This run uses the ASAP7 PDK with modified .lib files. The gates' delay, capacitance and power values were changed, so the results differ from those of the original ASAP7. The other PDK files (.lef, .gds, wire RC) are unchanged.

### src/rtl/picomips_pkg.sv
// picomips_pkg: shared definitions for the picoMIPS control path.
//   - opcode values (top instruction bits), as plain integers so each user
//     can size them to its own opcode width
//   - flag bit positions within the ALU flag vector
//   - ctrl_state_t: sequencing states of picomips_ctrl_fsm
package picomips_pkg;

    // Opcodes (hex)
    localparam int NOP      = 'h00;
    localparam int ADD      = 'h01;
    localparam int SUB      = 'h02;
    localparam int ADDI     = 'h09;
    localparam int SUBI     = 'h0A;
    localparam int LDI      = 'h0F;
    localparam int J        = 'h10;
    localparam int STR      = 'h18;
    localparam int MULL_INT = 'h20;
    localparam int MULL_FLT = 'h21;
    localparam int BEQ      = 'h30;
    localparam int BNE      = 'h31;
    localparam int BGE      = 'h32;
    localparam int BLO      = 'h33;
    localparam int WAITSW   = 'h38;

    // Flag bit positions
    localparam int FLAG_C = 0;
    localparam int FLAG_Z = 1;
    localparam int FLAG_N = 2;
    localparam int FLAG_V = 3;

    typedef enum logic [1:0] {
        RUN        = 2'd0,
        MUL_WAIT   = 2'd1,
        SW_PRESS   = 2'd2,
        SW_RELEASE = 2'd3
    } ctrl_state_t;

endpackage

### src/rtl/sync2.sv
// sync2: two-flop synchroniser for a single asynchronous input.
//   clk   in  sampling clock
//   rst_n in  asynchronous active-low reset (clears both stages)
//   d     in  asynchronous input
//   q     out synchronised output, two clk edges behind d
module sync2 (
    input  logic clk,
    input  logic rst_n,
    input  logic d,
    output logic q
);

    logic meta;

    always_ff @(posedge clk or negedge rst_n) begin
        if (!rst_n) begin
            meta <= 1'b0;
            q    <= 1'b0;
        end else begin
            meta <= d;
            q    <= meta;
        end
    end

endmodule

### src/rtl/picomips_ctrl_fsm.sv
// picomips_ctrl_fsm: sequential instruction decoder for picoMIPS.
// Decodes the current opcode and the previous instruction's ALU flags into
// PC / ALU / immediate-mux / register-file controls, and sequences the
// multi-cycle instructions (multiply, wait-for-switch).
//   clk         in  system clock
//   nReset      in  asynchronous active-low reset
//   opcode      in  [OPW]    top bits of current instruction
//   flags       in  [NFLAGS] ALU flags (C,Z,N,V at bits 0..3)
//   sw8         in  raw user switch, synchronised internally
//   PCincr      out PC increments
//   PCabsbranch out PC loads absolute target
//   PCrelbranch out PC adds relative offset
//   ALUfunc     out [ALUW] ALU operation (low opcode bits)
//   imm         out immediate operand select
//   w1          out register write enable
//   w2          out store strobe
//   mul_start   out one-cycle multiplier launch
//   stall       out instruction not retiring this cycle
//   illegal     out sticky unimplemented-opcode indicator
module picomips_ctrl_fsm #(
    parameter int OPW     = 6,
    parameter int ALUW    = 3,
    parameter int NFLAGS  = 4,
    parameter int MUL_LAT = 4
) (
    input  logic              clk,
    input  logic              nReset,
    input  logic [OPW-1:0]    opcode,
    input  logic [NFLAGS-1:0] flags,
    input  logic              sw8,
    output logic              PCincr,
    output logic              PCabsbranch,
    output logic              PCrelbranch,
    output logic [ALUW-1:0]   ALUfunc,
    output logic              imm,
    output logic              w1,
    output logic              w2,
    output logic              mul_start,
    output logic              stall,
    output logic              illegal
);

    import picomips_pkg::*;

    // Counter only needs to hold MUL_LAT-2
    localparam int CW = (MUL_LAT > 1) ? $clog2(MUL_LAT) : 1;

    localparam logic [OPW-1:0] OP_NOP      = OPW'(NOP);
    localparam logic [OPW-1:0] OP_ADD      = OPW'(ADD);
    localparam logic [OPW-1:0] OP_SUB      = OPW'(SUB);
    localparam logic [OPW-1:0] OP_ADDI     = OPW'(ADDI);
    localparam logic [OPW-1:0] OP_SUBI     = OPW'(SUBI);
    localparam logic [OPW-1:0] OP_LDI      = OPW'(LDI);
    localparam logic [OPW-1:0] OP_J        = OPW'(J);
    localparam logic [OPW-1:0] OP_STR      = OPW'(STR);
    localparam logic [OPW-1:0] OP_MULL_INT = OPW'(MULL_INT);
    localparam logic [OPW-1:0] OP_MULL_FLT = OPW'(MULL_FLT);
    localparam logic [OPW-1:0] OP_BEQ      = OPW'(BEQ);
    localparam logic [OPW-1:0] OP_BNE      = OPW'(BNE);
    localparam logic [OPW-1:0] OP_BGE      = OPW'(BGE);
    localparam logic [OPW-1:0] OP_BLO      = OPW'(BLO);
    localparam logic [OPW-1:0] OP_WAITSW   = OPW'(WAITSW);

    ctrl_state_t   state, state_nxt;
    logic [CW-1:0] cnt, cnt_nxt;
    logic          ill_q, ill_set;
    logic          sw8_s;

    // Raw controls before reset gating
    logic incr_c, abs_c, rel_c, imm_c, w1_c, w2_c, ms_c, stall_c;

    // V flag and any extra flag bits are not used by this branch set
    logic unused_flags;
    assign unused_flags = ^flags;

    sync2 u_sync_sw8 (
        .clk   (clk),
        .rst_n (nReset),
        .d     (sw8),
        .q     (sw8_s)
    );

    always_ff @(posedge clk or negedge nReset) begin
        if (!nReset) begin
            state <= RUN;
            cnt   <= '0;
            ill_q <= 1'b0;
        end else begin
            state <= state_nxt;
            cnt   <= cnt_nxt;
            ill_q <= ill_q | ill_set;
        end
    end

    always_comb begin
        state_nxt = state;
        cnt_nxt   = cnt;
        ill_set   = 1'b0;
        incr_c    = 1'b0;
        abs_c     = 1'b0;
        rel_c     = 1'b0;
        imm_c     = 1'b0;
        w1_c      = 1'b0;
        w2_c      = 1'b0;
        ms_c      = 1'b0;
        stall_c   = 1'b0;

        case (state)
            RUN: begin
                incr_c = 1'b1;
                case (opcode)
                    OP_NOP: ;
                    OP_ADD, OP_SUB: w1_c = 1'b1;
                    OP_ADDI, OP_SUBI, OP_LDI: begin
                        w1_c  = 1'b1;
                        imm_c = 1'b1;
                    end
                    OP_STR: w2_c = 1'b1;
                    OP_J: begin
                        incr_c = 1'b0;
                        abs_c  = 1'b1;
                    end
                    OP_MULL_INT, OP_MULL_FLT: begin
                        ms_c = 1'b1;
                        if (MUL_LAT == 1) begin
                            // Single-cycle multiply retires immediately
                            w1_c = 1'b1;
                        end else begin
                            incr_c    = 1'b0;
                            stall_c   = 1'b1;
                            // Issue cycle counts as one; MUL_WAIT runs
                            // cnt down to 0 then retires.
                            cnt_nxt   = CW'(MUL_LAT - 2);
                            state_nxt = MUL_WAIT;
                        end
                    end
                    OP_BEQ, OP_BNE, OP_BGE, OP_BLO: begin
                        logic take;
                        take = 1'b0;
                        case (opcode)
                            OP_BEQ:  take =  flags[FLAG_Z];
                            OP_BNE:  take = !flags[FLAG_Z];
                            OP_BGE:  take = !flags[FLAG_N];
                            default: take =  flags[FLAG_C];
                        endcase
                        if (take) begin
                            incr_c = 1'b0;
                            rel_c  = 1'b1;
                        end
                    end
                    OP_WAITSW: begin
                        incr_c    = 1'b0;
                        stall_c   = 1'b1;
                        state_nxt = SW_PRESS;
                    end
                    default: ill_set = 1'b1;  // behaves as NOP
                endcase
            end

            MUL_WAIT: begin
                if (cnt == '0) begin
                    w1_c      = 1'b1;
                    incr_c    = 1'b1;
                    state_nxt = RUN;
                end else begin
                    stall_c = 1'b1;
                    cnt_nxt = cnt - CW'(1);
                end
            end

            // A switch already held at issue must be seen released before
            // retiring, hence the separate press and release phases.
            SW_PRESS: begin
                stall_c = 1'b1;
                if (sw8_s) state_nxt = SW_RELEASE;
            end

            SW_RELEASE: begin
                if (!sw8_s) begin
                    incr_c    = 1'b1;
                    state_nxt = RUN;
                end else begin
                    stall_c = 1'b1;
                end
            end

            default: state_nxt = RUN;
        endcase
    end

    // Controls are held inactive while reset is asserted
    assign PCincr      = nReset & incr_c;
    assign PCabsbranch = nReset & abs_c;
    assign PCrelbranch = nReset & rel_c;
    assign imm         = nReset & imm_c;
    assign w1          = nReset & w1_c;
    assign w2          = nReset & w2_c;
    assign mul_start   = nReset & ms_c;
    assign stall       = nReset & stall_c;
    assign illegal     = nReset & ill_q;
    assign ALUfunc     = opcode[ALUW-1:0];

endmodule
### config.mk
export PLATFORM = asap7
export DESIGN_NAME = picomips_ctrl_fsm
export DESIGN_NICKNAME = d
export VERILOG_FILES = /design/src/rtl/picomips_pkg.sv /design/src/rtl/sync2.sv /design/src/rtl/picomips_ctrl_fsm.sv
export SDC_FILE = /design/constraint.sdc
export NUM_CORES = 1
export LEC_CHECK = 0
export ABC_AREA = 0
export BC_NLDM_LIB_FILES = /design/modified/asap7sc7p5t_AO_RVT_FF_nldm_211120.lib /design/modified/asap7sc7p5t_INVBUF_RVT_FF_nldm_220122.lib /design/modified/asap7sc7p5t_OA_RVT_FF_nldm_211120.lib /design/modified/asap7sc7p5t_SIMPLE_RVT_FF_nldm_211120.lib /design/modified/asap7sc7p5t_SEQ_RVT_FF_nldm_220123.lib
export BUFFER_PORTS_ARGS = -buffer_cell BUFx2_ASAP7_75t_R
export CAP_MARGIN = 10
export CORE_MARGIN = 0.5
export CORE_UTILIZATION = 42
export CORNER = BC
export CTS_CLUSTER_DIAMETER = 8
export CTS_CLUSTER_SIZE = 30
export DETAILED_ROUTE_END_ITERATION = 7
export HOLD_SLACK_MARGIN = 10.0
export PLACE_DENSITY = 0.69
export SLEW_MARGIN = 20
export SYNTH_ARGS = -nofsm -noshare
export SYNTH_HDL_FRONTEND = slang
export SYNTH_SLANG_ARGS = --single-unit
### constraint.sdc
# times in ps, capacitances in fF
create_clock -name clk -period 170 [get_ports clk]
set_input_delay 8.5 -clock clk [delete_from_list [all_inputs] [get_ports clk]]
set_output_delay 8.5 -clock clk [all_outputs]
set_load 0.5 [all_outputs]
### asap7_excerpts/config.mk
# Excerpt of asap7/config.mk
# A value set with ?= is a default, which the design's own settings replace.
export DONT_USE_CELLS          = *x1p*_ASAP7* *xp*_ASAP7*
export DONT_USE_CELLS          += SDF* ICG*
export IO_PLACER_H             ?= M4
export IO_PLACER_V             ?= M5
export PLACE_DENSITY ?= 0.60
export MIN_ROUTING_LAYER       ?= M2
export MIN_CLK_ROUTING_LAYER   ?= M4
export MAX_ROUTING_LAYER       ?= M7
### asap7_excerpts/tech.lef
# Excerpt of asap7/lef/asap7_tech_1x_201209.lef
LAYER M2
  TYPE ROUTING ;
  DIRECTION HORIZONTAL ;
  WIDTH 0.018 ;
  PITCH 0.045 0.036 ;
END M2
LAYER M3
  TYPE ROUTING ;
  DIRECTION VERTICAL ;
  PITCH 0.036 ;
  WIDTH 0.018 ;
END M3
LAYER M4
  TYPE ROUTING ;
  DIRECTION HORIZONTAL ;
  PITCH 0.048 ;
  WIDTH 0.024 ;
END M4
LAYER M5
  TYPE ROUTING ;
  DIRECTION VERTICAL ;
  PITCH 0.048 ;
  WIDTH 0.024 ;
END M5
LAYER M6
  TYPE ROUTING ;
  DIRECTION HORIZONTAL ;
  PITCH 0.064 ;
  WIDTH 0.032 ;
END M6
LAYER M7
  TYPE ROUTING ;
  DIRECTION VERTICAL ;
  PITCH 0.064 ;
  WIDTH 0.032 ;
  TYPE ROUTING ;
  DIRECTION VERTICAL ;
END M7
# Excerpt of asap7/lef/asap7sc7p5t_28_R_1x_220121a.lef
SITE asap7sc7p5t
  CLASS CORE ;
  SIZE 0.054 BY 0.270 ;
END asap7sc7p5t
### asap7_excerpts/setRC.tcl
# Excerpt of asap7/setRC.tcl
# kohm/um and fF/um, for estimates until the routed wires are extracted.
set_layer_rc -layer M2 -resistance 4.62311E-02 -capacitance 1.84542E-01
set_layer_rc -layer M3 -resistance 3.63251E-02 -capacitance 1.53955E-01
set_layer_rc -layer M4 -resistance 2.03083E-02 -capacitance 1.89434E-01
set_layer_rc -layer M5 -resistance 1.93005E-02 -capacitance 1.71593E-01
set_layer_rc -layer M6 -resistance 1.18619E-02 -capacitance 1.76146E-01
set_layer_rc -layer M7 -resistance 1.25311E-02 -capacitance 1.47030E-01
set_wire_rc -signal -resistance 3.23151E-02 -capacitance 1.73323E-01
set_wire_rc -clock -resistance 5.13971E-02 -capacitance 1.44549E-01
### asap7_excerpts/modified/cells.lib
/* modified .lib (not the original values) */
/* An excerpt, not the whole library; the values are the modified ones that the flow read. Cells:
   for some kinds of gate, the type with the most instances after synthesis. It also covers part of
   the worst setup path after synthesis. Delay tables are given for some arcs of that path, cut to
   the rows and columns near its slews and loads. Of an arc's conditions, only those that set its
   delay on the path are kept. The other tables are samples, cut to their first index points. All
   files have the units and conditions of the first. Other cells, attributes and tables are omitted.
   */
/* /design/modified/asap7sc7p5t_AO_RVT_FF_nldm_211120.lib (modified) */
library (asap7sc7p5t_AO_RVT_FF_nldm_211120) {
  delay_model : table_lookup;
  capacitive_load_unit (1,ff);
  leakage_power_unit : "1pW";
  time_unit : "1ps";
  voltage_unit : "1V";
  input_threshold_pct_fall : 50;
  input_threshold_pct_rise : 50;
  nom_voltage : 0.77;
  output_threshold_pct_fall : 50;
  output_threshold_pct_rise : 50;
  slew_lower_threshold_pct_fall : 10;
  slew_lower_threshold_pct_rise : 10;
  slew_upper_threshold_pct_fall : 90;
  slew_upper_threshold_pct_rise : 90;
  lu_table_template (delay_template_7x7_x1) {
    variable_1 : input_net_transition;
    variable_2 : total_output_net_capacitance;
  }
  power_lut_template (power_template_7x7_x1) {
    variable_1 : input_transition_time;
    variable_2 : total_output_net_capacitance;
  }
  cell (AO21x1_ASAP7_75t_R) {
    area : 0.08748;
    leakage_power () {
      value : 48.3889;
    }
    pin (Y) {
      direction : output;
      function : "(A1 * A2) + (B)";
      timing () {
        related_pin : "B";
        timing_sense : positive_unate;
        timing_type : combinational;
        when : "(!A1 * A2)";
        cell_fall (delay_template_7x7_x1) {
          index_1 ("5, 10, 20");
          index_2 ("0.72, 1.44");
          values ( \
            "9.74084, 11.1598", \
            "10.4655, 11.8855", \
            "11.823, 13.2572" \
          );
        }
      }
      internal_power () {
        related_pin : "B";
        when : "(!A1 * !A2)";
        rise_power (power_template_7x7_x1) {
          index_1 ("5, 10");
          index_2 ("0.72, 1.44, 2.88");
          values ( \
            "0.217985, 0.22824, 0.237134", \
            "0.207519, 0.215957, 0.225162" \
          );
        }
      }
    }
    pin (A1) {
      direction : input;
      capacitance : 0.533207;
    }
    pin (A2) {
      direction : input;
      capacitance : 0.545389;
    }
    pin (B) {
      direction : input;
      capacitance : 0.545638;
    }
  }
}
/* /design/modified/asap7sc7p5t_INVBUF_RVT_FF_nldm_220122.lib (modified) */
library (asap7sc7p5t_INVBUF_RVT_FF_nldm_211120) {
  lu_table_template (delay_template_7x7_x1) {
    variable_1 : input_net_transition;
    variable_2 : total_output_net_capacitance;
  }
  cell (BUFx2_ASAP7_75t_R) {
    area : 0.0729;
    leakage_power () {
      value : 91.3275;
    }
    pin (Y) {
      direction : output;
      function : "A";
      timing () {
        related_pin : "A";
        timing_sense : positive_unate;
        timing_type : combinational;
        cell_rise (delay_template_7x7_x1) {
          index_1 ("5, 10, 20");
          index_2 ("1.44, 2.88");
          values ( \
            "8.34145, 9.84477", \
            "9.34375, 10.8432", \
            "11.12, 12.6101" \
          );
        }
      }
    }
    pin (A) {
      direction : input;
      capacitance : 0.392389;
    }
  }
  cell (INVx1_ASAP7_75t_R) {
    area : 0.04374;
    leakage_power () {
      value : 29.0284;
    }
    pin (Y) {
      direction : output;
      function : "!A";
      timing () {
        related_pin : "A";
        timing_sense : negative_unate;
        timing_type : combinational;
        cell_fall (delay_template_7x7_x1) {
          index_1 ("10, 20, 40");
          index_2 ("2.88, 5.76, 11.52");
          values ( \
            "9.55055, 15.0987, 26.2548", \
            "12.0615, 17.8493, 28.9257", \
            "15.7032, 22.8899, 34.3618" \
          );
        }
      }
    }
    pin (A) {
      direction : input;
      capacitance : 0.471764;
    }
  }
}
/* /design/modified/asap7sc7p5t_OA_RVT_FF_nldm_211120.lib (modified) */
library (asap7sc7p5t_OA_RVT_FF_nldm_211120) {
  lu_table_template (delay_template_7x7_x1) {
    variable_1 : input_net_transition;
    variable_2 : total_output_net_capacitance;
  }
  cell (OA21x2_ASAP7_75t_R) {
    area : 0.10206;
    leakage_power () {
      value : 82.8751;
    }
    pin (Y) {
      direction : output;
      function : "(A1 * B) + (A2 * B)";
      timing () {
        related_pin : "B";
        timing_sense : positive_unate;
        timing_type : combinational;
        when : "(A1 * !A2)";
        cell_rise (delay_template_7x7_x1) {
          index_1 ("5, 10");
          index_2 ("1.44, 2.88, 5.76");
          values ( \
            "14.2741, 16.5189, 20.3722", \
            "15.0821, 17.3254, 21.179" \
          );
        }
      }
    }
    pin (A1) {
      direction : input;
      capacitance : 0.649275;
    }
    pin (A2) {
      direction : input;
      capacitance : 0.680915;
    }
    pin (B) {
      direction : input;
      capacitance : 0.668137;
    }
  }
}
/* /design/modified/asap7sc7p5t_SIMPLE_RVT_FF_nldm_211120.lib (modified) */
library (asap7sc7p5t_SIMPLE_RVT_FF_nldm_250407) {
  lu_table_template (delay_template_7x7) {
    variable_1 : input_net_transition;
    variable_2 : total_output_net_capacitance;
  }
  power_lut_template (power_template_7x7) {
    variable_1 : input_transition_time;
    variable_2 : total_output_net_capacitance;
  }
  cell (AND3x1_ASAP7_75t_R) {
    area : 0.08748;
    cell_leakage_power : 51.5858;
    leakage_power () {
      value : 51.5858;
    }
    pin (Y) {
      direction : output;
      function : "(A * B * C)";
      timing () {
        related_pin : "C";
        timing_sense : positive_unate;
        timing_type : combinational;
        cell_fall (delay_template_7x7) {
          index_1 ("10, 20");
          index_2 ("0.72, 1.44, 2.88");
          values ( \
            "15.5922, 17.9139, 22.1241", \
            "19.0098, 21.3699, 25.6176" \
          );
        }
      }
      internal_power () {
        related_pin : "C";
        rise_power (power_template_7x7) {
          index_1 ("5, 10");
          index_2 ("0.72, 1.44, 2.88");
          values ( \
            "0.449035, 0.461229, 0.475944", \
            "0.435794, 0.447857, 0.462618" \
          );
        }
      }
    }
    pin (A) {
      direction : input;
      capacitance : 0.54879;
    }
    pin (B) {
      direction : input;
      capacitance : 0.514455;
    }
    pin (C) {
      direction : input;
      capacitance : 0.54215;
    }
  }
  cell (NAND2x1_ASAP7_75t_R) {
    area : 0.08748;
    cell_leakage_power : 63.5298;
    leakage_power () {
      value : 63.5298;
    }
    pin (Y) {
      direction : output;
      function : "(!A) + (!B)";
      timing () {
        related_pin : "B";
        timing_sense : negative_unate;
        timing_type : combinational;
        cell_rise (delay_template_7x7) {
          index_1 ("5, 10");
          index_2 ("0.72, 1.44");
          values ( \
            "4.48532, 5.9847", \
            "5.61879, 7.1398" \
          );
        }
      }
    }
    pin (A) {
      direction : input;
      capacitance : 1.00345;
    }
    pin (B) {
      direction : input;
      capacitance : 1.00491;
    }
  }
  cell (NOR2x1_ASAP7_75t_R) {
    area : 0.08748;
    cell_leakage_power : 31.6523;
    leakage_power () {
      value : 31.6523;
    }
    pin (Y) {
      direction : output;
      function : "(!A * !B)";
      timing () {
        related_pin : "A";
        timing_sense : negative_unate;
        timing_type : combinational;
        cell_rise (delay_template_7x7) {
          index_1 ("5, 10, 20");
          index_2 ("0.72, 1.44");
          values ( \
            "5.97205, 7.63477", \
            "7.04476, 8.76055", \
            "8.42676, 10.4725" \
          );
        }
      }
    }
    pin (A) {
      direction : input;
      capacitance : 1.07855;
    }
    pin (B) {
      direction : input;
      capacitance : 1.09315;
    }
  }
  cell (OR4x2_ASAP7_75t_R) {
    area : 0.11664;
    cell_leakage_power : 123.199;
    leakage_power () {
      value : 123.199;
    }
    pin (Y) {
      direction : output;
      function : "(A) + (B) + (C) + (D)";
      timing () {
        related_pin : "A";
        timing_sense : positive_unate;
        timing_type : combinational;
        cell_rise (delay_template_7x7) {
          index_1 ("5, 10");
          index_2 ("1.44, 2.88");
          values ( \
            "8.49289, 10.1225", \
            "9.63228, 11.2613" \
          );
        }
      }
    }
    pin (A) {
      direction : input;
      capacitance : 0.676662;
    }
    pin (B) {
      direction : input;
      capacitance : 0.632389;
    }
    pin (C) {
      direction : input;
      capacitance : 0.630033;
    }
    pin (D) {
      direction : input;
      capacitance : 0.648606;
    }
  }
  cell (TIEHIx1_ASAP7_75t_R) {
    area : 0.04374;
    cell_leakage_power : 0.951331;
    leakage_power () {
      value : 0.951331;
    }
    pin (H) {
      direction : output;
      function : "1";
    }
  }
  cell (XOR2x1_ASAP7_75t_R) {
    area : 0.17496;
    cell_leakage_power : 89.4706;
    leakage_power () {
      value : 89.4706;
    }
    pin (Y) {
      direction : output;
      function : "(A * !B) + (!A * B)";
      timing () {
        related_pin : "A";
        timing_sense : non_unate;
        timing_type : combinational;
        cell_rise (delay_template_7x7) {
          index_1 ("5, 10, 20");
          index_2 ("0.72, 1.44");
          values ( \
            "9.91865, 12.326", \
            "11.3002, 13.7185", \
            "13.4359, 16.231" \
          );
        }
      }
    }
    pin (A) {
      direction : input;
      capacitance : 1.71745;
    }
    pin (B) {
      direction : input;
      capacitance : 1.71389;
    }
  }
}
/* /design/modified/asap7sc7p5t_SEQ_RVT_FF_nldm_220123.lib (modified) */
library (asap7sc7p5t_SEQ_RVT_FF_nldm_220123) {
  lu_table_template (delay_template_7x7) {
    variable_1 : input_net_transition;
    variable_2 : total_output_net_capacitance;
  }
  power_lut_template (passive_power_template_7x1) {
    variable_1 : input_transition_time;
  }
  cell (DFFASRHQNx1_ASAP7_75t_R) {
    area : 0.37908;
    leakage_power () {
      value : 188.764;
    }
    pin (QN) {
      direction : output;
      function : "IQN";
      timing () {
        related_pin : "CLK";
        timing_sense : non_unate;
        timing_type : rising_edge;
        cell_rise (delay_template_7x7) {
          index_1 ("5, 10");
          index_2 ("1.44, 2.88, 5.76");
          values ( \
            "33.9997, 38.8965, 47.0261", \
            "35.2808, 40.1801, 48.3079" \
          );
        }
      }
    }
    pin (CLK) {
      direction : input;
      capacitance : 0.442774;
      internal_power () {
        when : "(!D * !RESETN * !SETN * !QN)";
        rise_power (passive_power_template_7x1) {
          index_1 ("5, 10, 20");
          values ( \
            "0.464955, 0.458227, 0.451711" \
          );
        }
      }
    }
    pin (D) {
      direction : input;
      capacitance : 0.548618;
    }
    pin (RESETN) {
      direction : input;
      capacitance : 0.70656;
    }
    pin (SETN) {
      direction : input;
      capacitance : 1.02472;
    }
    ff (IQN,IQNN) {
      clear : "!SETN";
      clocked_on : "CLK";
      next_state : "!D";
      preset : "!RESETN";
    }
  }
}
The following results are with the modified .lib, not the original.
== Word-level counts from Yosys, hierarchy flattened ==
Index checks and enable logic that the tools add are counted.
Word-level totals
  register bits after elaboration: 7
  input bits: 13
  output and inout bits: 12
  logic and storage cells: 89
Operators by class
  $add $sub $neg: 1
  equality and inequality tests: 23
  multiplexer cells: 35
  bitwise logic cells: 10
  reductions and logical operators: 15
Operator list (number)
  $eq A6 B6 Y1 const B: 7
  $mux W1: 22
  $eq A6 B4 Y1 const B: 3
  $reduce_or A15 Y1: 1
  $eq A6 B5 Y1 const B: 2
  $mux W2: 5
  $and A1 B1 Y1: 9
  $pmux W2 S2: 2
  $pmux W2 S4: 1
  $reduce_or A4 Y1: 2
  $eq A6 B1 Y1 const B: 1
  $eq A6 B2 Y1 const B: 1
  $logic_not A6 Y1: 1
  $ne A2 B2 Y1 const B: 3
  $pmux W1 S3: 2
  $reduce_or A3 Y1: 2
  $reduce_or A5 Y1: 1
  $eq A2 B2 Y1 const B: 2
  $logic_not A2 Y1: 2
  $ne A2 B1 Y1 const B: 2
  $pmux W1 S2: 2
  $pmux W1 S4: 1
  $reduce_and A4 Y1: 1
  $ne A3 B1 Y1 const B: 1
  7 further kinds: 8

== Longest topological paths before layout ==
  word-level depth: 8
  mapped depth: 6

== Modules after synthesis ==
Synthesis repeated with hierarchy kept, for this count alone.
Unflattened totals
  cell total of the unflattened synthesis: 88
  area total of the unflattened synthesis: 10.396 um^2
By module, submodules not included
  picomips_ctrl_fsm: instances 1, cells an instance 83, area an instance 9.419 um^2
  sync2: instances 1, cells an instance 5, area an instance 0.977 um^2

== Least setup slack after synthesis ==
Ideal clock, no wire load.
  kind: reg-to-reg
  start point: register state[0]
  end point: register state[0]
  arrival: 102.3 ps
  slack: 55.4 ps
  cell stages (with the launch flop): 6
  period minus slack after synthesis: 114.6 ps
  cells stage by stage: DFFASRHQNx1 > INVx1 > AND3x1 > AO21x1 > NAND2x1 > OA21x2
On the way
  longest elaborated chain between the ends: 3
  elaborated cells on any way between the ends: 10
  classes of those cells: eq/ne (7); mux (1); reduce/logical (2)
Ends and longest elaborated chain
  start, declared: RTL line picomips_ctrl_fsm.sv:64  | ctrl_state_t state, state_nxt;
  start signal, assigned: RTL line picomips_ctrl_fsm.sv:89  | state <= state_nxt;
  $eq A2 B2 Y1, or another cell as far along: RTL line picomips_ctrl_fsm.sv:108  | case (state)
  $ne A2 B1 Y1 (no source line), or another cell as far along
  $reduce_and A4 Y1 (no source line)
Parallel ways exist; a longest one is shown, timed or not.
A chain may end at the register's enable or synchronous reset.

== Worst setup path after layout ==
  start point: register state[1]
  end point: output port PCincr
On the way
  longest elaborated chain between the ends: 3
  elaborated cells on any way between the ends: 5
  classes of those cells: eq/ne (2); mux (1); bitwise (1); reduce/logical (1)
Ends and longest elaborated chain
  $eq A2 B2 Y1, or another cell as far along: RTL line picomips_ctrl_fsm.sv:108
  $pmux W1 S3 (*): RTL line picomips_ctrl_fsm.sv:108
  $and A1 B1 Y1 (*): RTL line picomips_ctrl_fsm.sv:192  | assign PCincr = nReset & incr_c;
  end, declared: RTL line picomips_ctrl_fsm.sv:31  | output logic PCincr,
Every way passes the cells marked *; elsewhere a longest branch is shown, timed or not.

== The excerpt's cells in the synthesized netlist ==
Cells by type
  INVx1: number 12, total area 0.525 um^2
  AO21x1: number 10, total area 0.875 um^2
  DFFASRHQNx1: number 7, total area 2.654 um^2
  AND3x1: number 7, total area 0.612 um^2
  NOR2x1: number 6, total area 0.525 um^2
  OA21x2: number 4, total area 0.408 um^2
  BUFx2: number 4, total area 0.292 um^2
  NAND2x1: number 2, total area 0.175 um^2
  XOR2x1: number 1, total area 0.175 um^2
  OR4x2: number 1, total area 0.117 um^2
  TIEHIx1: number 1, total area 0.044 um^2
  other types (15): number 29, total area 3.368 um^2
  all cells: number 84, total area 9.769 um^2

== Slew, load and delay along the worst setup path after synthesis ==
Ideal clock, no wire load.
Start of the path
  kind: reg-to-reg
  launch clock arrival: 0.0 ps
Arcs
  DFFASRHQNx1: arc CLK to QN, transitions rise to rise, input slew 0.0 ps, fanout 6, output load 3.27 fF, arc delay 38.7 ps
  INVx1: arc A to Y, transitions rise to fall, input slew 24.9 ps, fanout 5, output load 3.75 fF, arc delay 14.8 ps
  AND3x1: arc C to Y, transitions fall to fall, input slew 19.5 ps, fanout 2, output load 1.11 fF, arc delay 20.1 ps
  AO21x1: arc B to Y, transitions fall to fall, input slew 9.8 ps, fanout 1, output load 1.00 fF, arc delay 11.0 ps
  NAND2x1: arc B to Y, transitions fall to rise, input slew 5.8 ps, fanout 1, output load 0.67 fF, arc delay 4.6 ps
  OA21x2: arc B to Y, transitions rise to rise, input slew 6.5 ps, fanout 1, output load 0.55 fF, arc delay 13.1 ps
At the end point
  arrival: 102.3 ps
  data required time: 157.8 ps
  slack: 55.4 ps

The following results are with the modified .lib, not the original.
==> flow_summary.yaml <==
outcome:
  status: "finished, final reports clean"
setup_path:
  critPathCaptureType: "output pin"
  worstSetupStartpoint: "state[1]"
  worstPathMaxFanout: 8
  cp.arrival_ps: 137
  r2r_end: "state[0]"
  reg2reg_depth: 5
  cp_slowest_cell: "DFFASRHQNx1"
  regToRegSetupSlack_ps: 46
  rr_startpoint: "state[0]"
  cp_slowest_stage_delay_ps: 47
  crit_type: "flop to output pin"
  path_cells: "INVx1, OR4x2, OR3x1, AOI21x1, BUFx2"
  start_kind: "flop"
  cp.required_ps: 162
final_layout:
  num_antenna_cells: 0
  area_delta_synth_final_pct: 26.6
  drive_gt1_frac: 0.434
  nets: 127
power_and_ir_drop:
  p_switching_uw: 108
  p_int_uw: 264
  power.leakage_uw: 0.00567
  power_frac_comb: 0.539
  pwr-share-seq: 0.308
  pwr-share-clk: 0.153
  p_sw_frac: 0.290
  power_density_nw_per_um2: 30000
  max-vdd-ir-drop_v: 0.00951
sta:
  rsz0062_at_grt: "no"
  maxSlewHeadroom: 0.882
  holdWs_ps: 10.3
  fin_crit_ps: 146
  worst_pin_slew_ps: 37.9
  finalHoldViolations: 0
  fin_crit_sh: 0.857
  setup_viol: 0
  slew_violations: 0
  skew_ps: 0.768
  max_freq_ghz: 6.86
  setup_ws_ps: 24.3
  fin_setup_tns_ps: 0
flow_run:
  cap_violations: 0
synth:
  yosys.area.top_type: "DFFASRHQNx1"
  synth_comb_area_leader: "simple AND/OR/NAND/NOR gates"
  synth_area_per_cell_um2: 0.116
  yosys-top-cells-area: "DFFASRHQNx1 (27%), AO21x1 (9.0%), AND3x1 (6.3%)"
  synth-compound-area-share: 0.218
  syn_area_um2: 9.77
  synth_simple_gate_area_frac: 0.291
  synth-adder-area-share: 0
  yosysUniqueCellTypes: 26
  synth_top_area_share: 0.272
  seq_area_frac_synth: 0.272
  ys_warn_count: 1
  syn_inst: 84
  ys_ff_latch: 7
  synthXorXnorAreaFrac: 0.0507
global_routing:
  grt_first_pass_wirelength_um: 311
  grt_max_degree: 10
  grtUsageTotal: 0.0730
  gr-total-overflow: 0
  grt_pass1_vias: 797
floorplan:
  io_pins: 25
  core_um2: 21.8
  chipHeight_um: 5.82
  initial_core_util: 0.448
  die_w_um: 5.82
  rows: 17
  die_area_um2: 33.9
place:
  gp_congestion: 0.483
  placement.setup.worst_slack_ps: 43.7
  io_buffer_count: 23
  dp_hpwl_um: 142
detailed_routing:
  vias_per_cell: 5.69
  routed_wl_um: 182
  first_iter_violations: 4
  drc: 0
  first_pass_iters: 2
  final_antenna_net_count: 0
  wl_per_cell_um: 1.24
  vias: 837
cts:
  cts_tree: "built"
  htreeDepth: 1
  clockBufferDepth: 2
  cts_made_buffers: 3
  clk_latency_ps: 16
  cts-resized-gates: 0
  postCtsSetupRepairBufs: 0
  clk_pin_slew_ps: 7
  clock-sinks: 7
  root_buffer: "BUFx2"
min_path:
  hold_path.class: "input port to asynchronous set/reset pin"
==> metal layers <==
layer,vias to the layer above,GRT usage,wire [um]
M5,0,0.0219,8
M1,329,-,-
M3,56,0.140,89
M2,435,0.155,67
M4,17,0.0426,16
M6,0,0,0
M7,-,0,0
==> metrics by stage <==
step,total power (uW),instances,cell area (um^2),util
finish,371,147,12.4,0.567
global placement,310,137,11.6,0.533
floorplan,296,90,10.0,-
global route,384,147,12.4,0.567
detailed placement,311,137,11.6,0.533
CTS,372,147,12.4,0.567
==> worst max path at each step <==
stage / to / slack [ps]
global placement: PCincr / 44
global route: PCincr / 19
CTS: stall / 24
floorplan: state[0] / 55
detailed placement: stall / 44
finish: PCincr / 24
==> area by class of cell <==
class | instances | area (um^2)
Fill cell | 143 | 9.45
Clock buffer | 4 | 0.306
Multi-Input combinational cell | 54 | 5.47
Tie cell | 7 | 0.306
Sequential cell | 7 | 2.65
Inverter | 12 | 0.525
Tap cell | 34 | 0.991
Timing Repair Buffer | 29 | 2.11
==> sequential cells by signal, summed over array words and instances, names as in the netlist <==
register / cells
cnt: 2
state: 2
ill_q: 1
u_sync_sw8.meta: 1
u_sync_sw8.q: 1
==> power groups by stage <==
stage	combinational (uW)	sequential (uW)	clock, uW
floorplan	190	106	0
CTS	200	114	57.7
global placement	196	114	0
global route	208	116	60.3
finish	200	114	56.8
detailed placement	197	115	0
==> layout by cell type, fill, tap and decap left out, types with 2 or more instances in the layout <==
| cell | count |
|---|---|
| BUFx2 | 32 |
| AOI21x1 | 2 |
| AND3x1 | 7 |
| AND4x1 | 6 |
| OA21x2 | 4 |
| AND2x2 | 3 |
| OA211x2 | 3 |
| NAND2x1 | 2 |
| DFFASRHQNx1 | 7 |
| AO21x1 | 10 |
| TIEHIx1 | 7 |
| NOR2x1 | 6 |
| INVx1 | 12 |
==> repair_timing <==
item	4_1_cts	5_1_grt
setup endpoints to repair	0	0
hold endpoints to repair	8	0
hold buffers	6	0
==> synthesized netlist by cell type, drive strengths merged <==
library cell and n:
AND2 4, TIEHI 1, NAND2 2, OA211 3, AO221 1, OAI21 1, OR4 1, INV 12
BUF 10, DFFASRHQN 7, AND4 6, NOR2 6, OR5 1, XNOR2 1, XOR2 2, AND3 8
OA21 4, OR3 1, AO21 10, AOI21 2, OR2 1
==> cells by family after synthesis <==
group / after synthesis
flip-flops: 7
buffers and inverters: 22
AO/OA/AOI/OAI: 21
other: 1
AND/OR/NAND/NOR: 30
XOR/XNOR: 3
==> worst max-delay path: cells and delay by family, from the launching register on <==
family                 cells  cell delay, ps
AO/OA/AOI/OAI              1               5
AND/OR/NAND/NOR            2              42
buffers and inverters      2              26
flip-flops                 1              47
No activity file was read; power rests on OpenSTA's default activity.
